[src/rtl/bias_bank_add.sv]
// Per-lane bias add with a banked bias store, saturation and optional ReLU.
// Two-stage valid/ready pipeline; counts output beats that needed saturation.
module bias_bank_add #(
    parameter int N_adder_tree = 16,
    parameter int DW           = 18,
    parameter int BW           = 18,
    parameter int N_GROUP      = 4,
    localparam int NB = N_GROUP * N_adder_tree,
    localparam int AW = (NB > 1) ? $clog2(NB) : 1,
    localparam int GW = (N_GROUP > 1) ? $clog2(N_GROUP) : 1
) (
    input  logic                       clk,
    input  logic                       rst_n,
    input  logic                       bias_we,
    input  logic [AW-1:0]              bias_addr,
    input  logic [BW-1:0]              bias_wdata,
    input  logic [GW-1:0]              grp_sel,
    input  logic                       relu_en,
    input  logic                       in_valid,
    output logic                       in_ready,
    input  logic [N_adder_tree*DW-1:0] in_data,
    output logic                       out_valid,
    input  logic                       out_ready,
    output logic [N_adder_tree*DW-1:0] out_data,
    output logic [15:0]                sat_cnt,
    input  logic                       clr_sat
);

    logic signed [BW-1:0]           bias_reg [NB];
    logic [N_adder_tree*(DW+1)-1:0] sum_next;
    logic [N_adder_tree*(DW+1)-1:0] s1_sum_reg;
    logic                           s1_valid_reg;
    logic                           s1_relu_reg;
    logic [N_adder_tree*DW-1:0]     res_next;
    logic [N_adder_tree*DW-1:0]     out_data_reg;
    logic                           out_valid_reg;
    logic [N_adder_tree-1:0]        sat_vec;
    logic [15:0]                    sat_cnt_reg;
    logic                           s1_en;
    logic                           s2_en;

    assign s2_en     = !out_valid_reg || out_ready;
    assign s1_en     = !s1_valid_reg || s2_en;
    assign in_ready  = rst_n && s1_en;
    assign out_valid = out_valid_reg;
    assign out_data  = out_data_reg;
    assign sat_cnt   = sat_cnt_reg;

    // Bias reads in stage 1 see the pre-write value when a write lands on the same edge.
    always_ff @(posedge clk or negedge rst_n) begin
        if (!rst_n) begin
            for (int i = 0; i < NB; i++) begin
                bias_reg[i] <= '0;
            end
        end else if (bias_we && ({1'b0, bias_addr} < (AW+1)'(NB))) begin
            bias_reg[bias_addr] <= bias_wdata;
        end
    end

    for (genvar gi = 0; gi < N_adder_tree; gi++) begin : g_lane
        logic [AW-1:0]     bidx;
        logic [DW:0]       d_ext;
        logic [DW:0]       b_ext;
        logic [DW:0]       s;
        logic [DW-1:0]     clip;

        assign bidx  = AW'(grp_sel) * AW'(N_adder_tree) + AW'(gi);
        assign d_ext = {in_data[DW*gi+DW-1], in_data[DW*gi +: DW]};
        assign b_ext = {{(DW+1-BW){bias_reg[bidx][BW-1]}}, bias_reg[bidx]};
        assign sum_next[(DW+1)*gi +: DW+1] = d_ext + b_ext;

        // Overflow shows up as disagreement between the two top bits of the widened sum.
        assign s           = s1_sum_reg[(DW+1)*gi +: DW+1];
        assign sat_vec[gi] = s[DW] ^ s[DW-1];
        assign clip        = sat_vec[gi] ? {s[DW], {(DW-1){~s[DW]}}} : s[DW-1:0];
        assign res_next[DW*gi +: DW] = (s1_relu_reg && clip[DW-1]) ? '0 : clip;
    end

    always_ff @(posedge clk or negedge rst_n) begin
        if (!rst_n) begin
            s1_valid_reg  <= 1'b0;
            s1_relu_reg   <= 1'b0;
            s1_sum_reg    <= '0;
            out_valid_reg <= 1'b0;
            out_data_reg  <= '0;
        end else begin
            if (s1_en) begin
                s1_valid_reg <= in_valid;
                if (in_valid) begin
                    s1_sum_reg  <= sum_next;
                    s1_relu_reg <= relu_en;
                end
            end
            if (s2_en) begin
                out_valid_reg <= s1_valid_reg;
                if (s1_valid_reg) begin
                    out_data_reg <= res_next;
                end
            end
        end
    end

    always_ff @(posedge clk or negedge rst_n) begin
        if (!rst_n) begin
            sat_cnt_reg <= '0;
        end else if (clr_sat) begin
            sat_cnt_reg <= '0;
        end else if (s2_en && s1_valid_reg && (|sat_vec) && (sat_cnt_reg != 16'hFFFF)) begin
            sat_cnt_reg <= sat_cnt_reg + 16'd1;
        end
    end

endmodule

[config.mk]
export PLATFORM = ihp-sg13g2
export DESIGN_NAME = bias_bank_add
export DESIGN_NICKNAME = d
export VERILOG_FILES = /design/src/rtl/bias_bank_add.sv
export SDC_FILE = /design/constraint.sdc
export NUM_CORES = 2
export LEC_CHECK = 0
export ABC_CLOCK_PERIOD_IN_PS = 3600
export BUFFER_PORTS_ARGS = -buffer_cell sg13g2_buf_2
export CAP_MARGIN = 20
export CORE_MARGIN = 17
export CORE_UTILIZATION = 45
export DETAILED_ROUTE_END_ITERATION = 10
export SLEW_MARGIN = 20
export SYNTH_ARGS = -nofsm -noshare
export SYNTH_HDL_FRONTEND = slang
export SYNTH_SLANG_ARGS = --single-unit
[constraint.sdc]
create_clock -name clk -period 3.6 [get_ports clk]
set_clock_uncertainty 0.05 [all_clocks]
set_input_delay 0.54 -clock clk [delete_from_list [all_inputs] [get_ports clk]]
set_output_delay 0.54 -clock clk [all_outputs]
set_load 0.02 [all_outputs]
### After elaboration in Yosys (flattened, before gate mapping)

Cells that the tools add are included.

* register bits after elaboration: 1763
* bits of input ports: 321
* output and inout port bits: 306

* add/subtract/negate cells: 32
* $lt $le $gt $ge: 18
* equal/unequal tests: 1
* multiplexer cells: 85
* bitwise operators: 49
* reduce and logical (&&, ||, !) cells: 29

Operators with widths (count)
* $bmux W18 S6: 16
* $mux W18: 65
* $bwmux W1152: 1
* $add A18 B18 Y19: 16
* $ge A7 B7 Y1 const B: 17
* $not A6 Y7: 17
* $demux W18 S6: 1
* $add A6 B4 Y6 const B: 8
* $mux W16: 2
* $add A6 B3 Y6 const B: 4
* $logic_and A1 B1 Y1: 21
* $add A16 B1 Y16 const B: 1
* $ne A16 B16 Y1 const B: 1
* $not A1 Y1: 16
* $reduce_or A16 Y1: 1
* $xor A1 B1 Y1: 16
* $add A6 B2 Y6 const B: 2
* $lt A7 B1 Y1 const B: 1
* $add A6 B1 Y6 const B: 1
* $reduce_and A2 Y1: 2
* $logic_not A1 Y1: 2
* $logic_or A1 B1 Y1: 2
* $reduce_bool A2 Y1: 1

### Longest topological paths before layout

* depth in word-level cells: 7
* depth in mapped cells: 24
* gate-level depth less buffers: 14

### Worst setup path after synthesis

Ideal clock, no wire load.

* kind: input to register
* start: input port grp_sel[0]
* end: register s1_sum_reg[188]
* data arrival time: 2.822 ns
* data required time: 3.422 ns
* path slack: 0.600 ns
* cell stages on the path: 20
* buffers on the path: 16
* cells stage by stage: buf_8 buf_16 buf_16 buf_8 buf_8 buf_8 buf_8 buf_8 buf_8 buf_8 buf_8 buf_8 buf_8 buf_8 buf_2 mux4_1 buf_1 xnor2_1 xnor2_1 o21ai_1

* cells in the longest elaborated chain, start to end: 6

Ends and longest elaborated chain
* start: declaration: line 17 `input logic [GW-1:0] grp_sel,`
* $add A6 B4 Y6: line 67 `assign bidx = AW'(grp_sel) * AW'(N_adder_tree) + AW'(gi);`
* $not A6 Y7 (not written as such): line 69 `assign b_ext = {{(DW+1-BW){bias_reg[bidx][BW-1]}}, bias_reg[bidx]};`
* $bmux W18 S6: line 69
* $mux W18 (not written as such) (2 in series): line 69
* $add A18 B18 Y19: line 70 `assign sum_next[(DW+1)*gi +: DW+1] = d_ext + b_ext;`
* end signal: assignment: line 90 `s1_sum_reg <= sum_next;`
* end: declaration: line 31 `logic [N_adder_tree*(DW+1)-1:0] s1_sum_reg;`

No other way between the ends. The select of a mux whose other input is x is not followed.
A chain may end at the register's enable or synchronous reset.

### Worst setup path in the final report

* start: input port grp_sel[0]
* end: register s1_sum_reg[264]

The elaborated chain is that of the path after synthesis.

==> impl_metrics.csv <==
group,metric,value,unit
synth,synth-compound-area-share,0.09565,
floorplanning,row_count,161,
cells_and_area,fill_cells,19930,
synth,synth_mux_area_frac,0.1898,
critical_path,crit_fanout,7,
synth,avgSynthCellArea,19.55,um2
floorplanning,nWellTaps,0,
synth,ys_ff_latch,1763,
synth,synthSimpleGateAreaFrac,0.08184,
outcome,violations,"max-fanout violations",
placement,dp_hpwl,293.1,mm
critical_path,start_kind,"input pin",
timing,drv_fanout,1,
route,drt_iter0_drc,3861,
timing,setup_tns,0,ns
timing,slew_violations,0,
route,drc,0,
route,ant_nets,0,
synth,ys_warn_count,1,
power,p_per_area,318.2,nW/um2
floorplanning,start_util,0.4525,
floorplanning,io_pins,627,
power,leakage,12.92,uW
critical_path,end_kind,"flip-flop",
floorplanning,die_area,416300,um2
global_routing,track_usage,0.1093,
route,viasPerCell,6.919,
timing,setup_violations,0,
cts,h-tree-depth,5,
timing,rsz0062_at_grt,"false",
timing,period_minus_slack,3.060,ns
critical_path,path_common_cell,"o21ai_1",
cts,clkLatencyLatePin,0.46,ns
critical_path,cp_cell_sequence,"buf_2 -> buf_1 -> buf_2 -> mux4_1 -> a21oi_1 -> a22oi_1 -> a21oi_1 -> nand3_1 -> a221oi_1 -> o21ai_1 -> and3_1 -> nor4_2 -> a22oi_1 -> nor3_2 -> o21ai_1 -> xnor2_1 -> o21ai_1",
route,vias,66130,
run,max_cap_viol_count,0,
floorplanning,die_h,645.2,um
synth,synth_ff_type,"dfrbpq_1",
timing,fin_ws,0.5400,ns
global_routing,grt_pass1_wl,536.1,mm
route,firstDrtPassIters,5,
placement,portBuffers,626,
cells_and_area,nets,9873,
placement,gp_congestion,0.4739,
cts,cts_made_buffers,270,
global_routing,grt_max_degree,17,
route,wire_per_inst,38.55,um
synth,synth_xor_area_frac,0.04999,
critical_path,cp_slowest_cell,"mux4_1",
cts,cts_hold_buf,0,
outcome,status,"finished, violations left",
cts,cts_root_buf,"buf_16",
timing,hold_viol_final,0,
floorplanning,core-area,371600,um2
cells_and_area,area_growth,10.56,%
global_routing,overflow,0,
cells_and_area,largest_reg_flops,1152,
route,wirelength,368.4,mm
placement,dp_slack,0.03499,ns
cts,cts_max_path_buffers,4,
critical_path,cp.arrival,3.34,ns
cts,cts_tree,"done",
timing,max_freq,326.8,MHz
critical_path,required,3.88,ns
timing,maxSlewHeadroom,0.7272,
timing,timing.final.crit_share,0.8500,
critical_path,critPathMaxStageDelay,0.33,ns
power,max-vdd-ir-drop,0.01721,V
synth,synth_nets,8920,
synth,synth_comb_area_leader,"multiplexers",
critical_path,critical_path_class,"in2reg",
cts,cts_setup_buffers,0,
cells_and_area,drive_gt1_frac,0.1112,
timing,worst_pin_slew,0.6840,ns
cts,clock_sinks,1763,
synth,ys_seq_area_frac,0.5137,
global_routing,grt_pass1_vias,67910,
cts,clkTransAtPathRegs,0.03,ns
synth,ys_types,37,
global_routing,antenna_found_initial,13,
synth,syn_area,168100,um2
synth,netlist_instances,8599,
floorplanning,die_w,645.2,um
hold_path,hold_class,"in2reg",
cts,cts_resized,0,
==> cell usage in the layout, fill, tap and decap left out, types with 14 or more instances in the layout <==
master and instances:
buf_2 715, and3_1 35, nor2b_1 47, or3_1 14
buf_16 276, nand4_1 42, dfrbpq_1 1763, a22oi_1 324
nand2b_1 50, buf_4 17, a221oi_1 44, nand3_1 108
a21oi_1 148, nor3_1 73, and2_1 88, nor2_1 285
o21ai_1 1033, nor4_1 15, mux4_1 285, a21o_1 76
inv_1 407, a21oi_2 17, xnor2_1 462, mux2_1 1160
nand2_1 764, xor2_1 117, or2_1 82, buf_1 1042
==> critical path: cells and delay by family <==
kind	cells	cell delay, ns
xor gates and xnor gates	1	0.11
and+or+nand+nor	4	0.61
buffers and inverters	3	0.66
AOI/OAI and AO/OA	8	1.08
muxes	1	0.33
==> Yosys cell counts, types with 9 or more instances <==
cell      instances  area share
and2_1           88      0.0047
nor4_2           13      0.0017
or4_1             9     0.00078
buf_1           950       0.041
nor2_1          285       0.012
buf_4            24      0.0021
mux4_1          285       0.065
nand3b_1         10     0.00076
nand2b_1         50      0.0027
nor4_1           15     0.00097
inv_1           407       0.013
xnor2_1         462       0.040
a221oi_1         44      0.0038
mux2_1         1160        0.13
dfrbpq_1       1763        0.51
or2_1            82      0.0044
buf_8            46      0.0065
nand2_1         764       0.033
and4_1            9     0.00078
xor2_1          117       0.010
a22oi_1         324       0.021
nor2b_1          47      0.0025
buf_2            81      0.0044
or3_1            14      0.0011
nor3_1           73      0.0039
a21oi_1         148      0.0080
nand3_1         108      0.0058
a21oi_2          17      0.0015
nand4_1          42      0.0027
a21o_1           76      0.0057
and3_1           35      0.0026
o21ai_1        1033       0.056
==> through the flow <==
step,hold slack [ns],instance area [um2],utilization,std cells,power [uW]
5_1_grt,0.02513,185900,0.5002,9554,60990
3_3_place_gp,0.2211,173400,0.4668,9280,41950
2_1_floorplan,0.2229,168100,-,8599,38970
4_1_cts,0.01360,185900,0.5002,9554,59120
6_report,0.1701,185900,0.5003,9557,59140
3_5_place_dp,0.2262,173400,0.4668,9280,42270
==> kinds of logic (layout without fill, tap and decap cells) <==
kind of cell | count (synthesis) | after routing
multiplexers | 1445 | 1445
AND/OR/NAND/NOR | 1655 | 1655
flip-flops | 1763 | 1763
AO/OA/AOI/OAI | 1642 | 1642
XOR/XNOR | 579 | 579
other | 0 | 3
buffers and inverters | 1515 | 2470
==> per-layer routing <==
layer	GRT usage	part of all wire	routed length, um	vias to the layer above
Metal3	0.1865	0.47	172300	1325
Metal1	-	-	-	33100
Metal4	0.001096	0.024	8869	14
Metal5	0	0.00019	69	-
Metal2	0.2556	0.51	187100	31690
==> path summary, 6_finish.rpt <==
kind | from | end | slack (ns) | cells after the start
max reg2reg | s1_sum_reg[113] | sat_cnt[10] | 0.81 | 11
min in group asynchronous | rst_n | out_valid | 0.44 | 1
max in group asynchronous | rst_n | bias_reg[449] | 1.89 | 6
max | grp_sel[0] | s1_sum_reg[264] | 0.54 | 17
min | clr_sat | sat_cnt[15] | 0.17 | 2
min reg2reg | out_data[186] | out_data[186] | 0.23 | 2
==> layout make-up <==
type,count,area (um2),area share
inverter,407,2215,0.01192
timing repair buffer,1789,14690,0.07904
multi-input combinational,5321,70160,0.3774
sequential,1763,86370,0.4646
antenna,3,16.33,0.00008785
clock buffer,274,12430,0.06686
==> report_power, final <==
part           internal, uW  total (uW)  switching (uW)
combinational          4000        9350            5350
sequential            31300       32800            1500
clock                 11100       17000            5930
total                 46300       59100           12800
No activity file was read; power rests on OpenSTA's default activity.
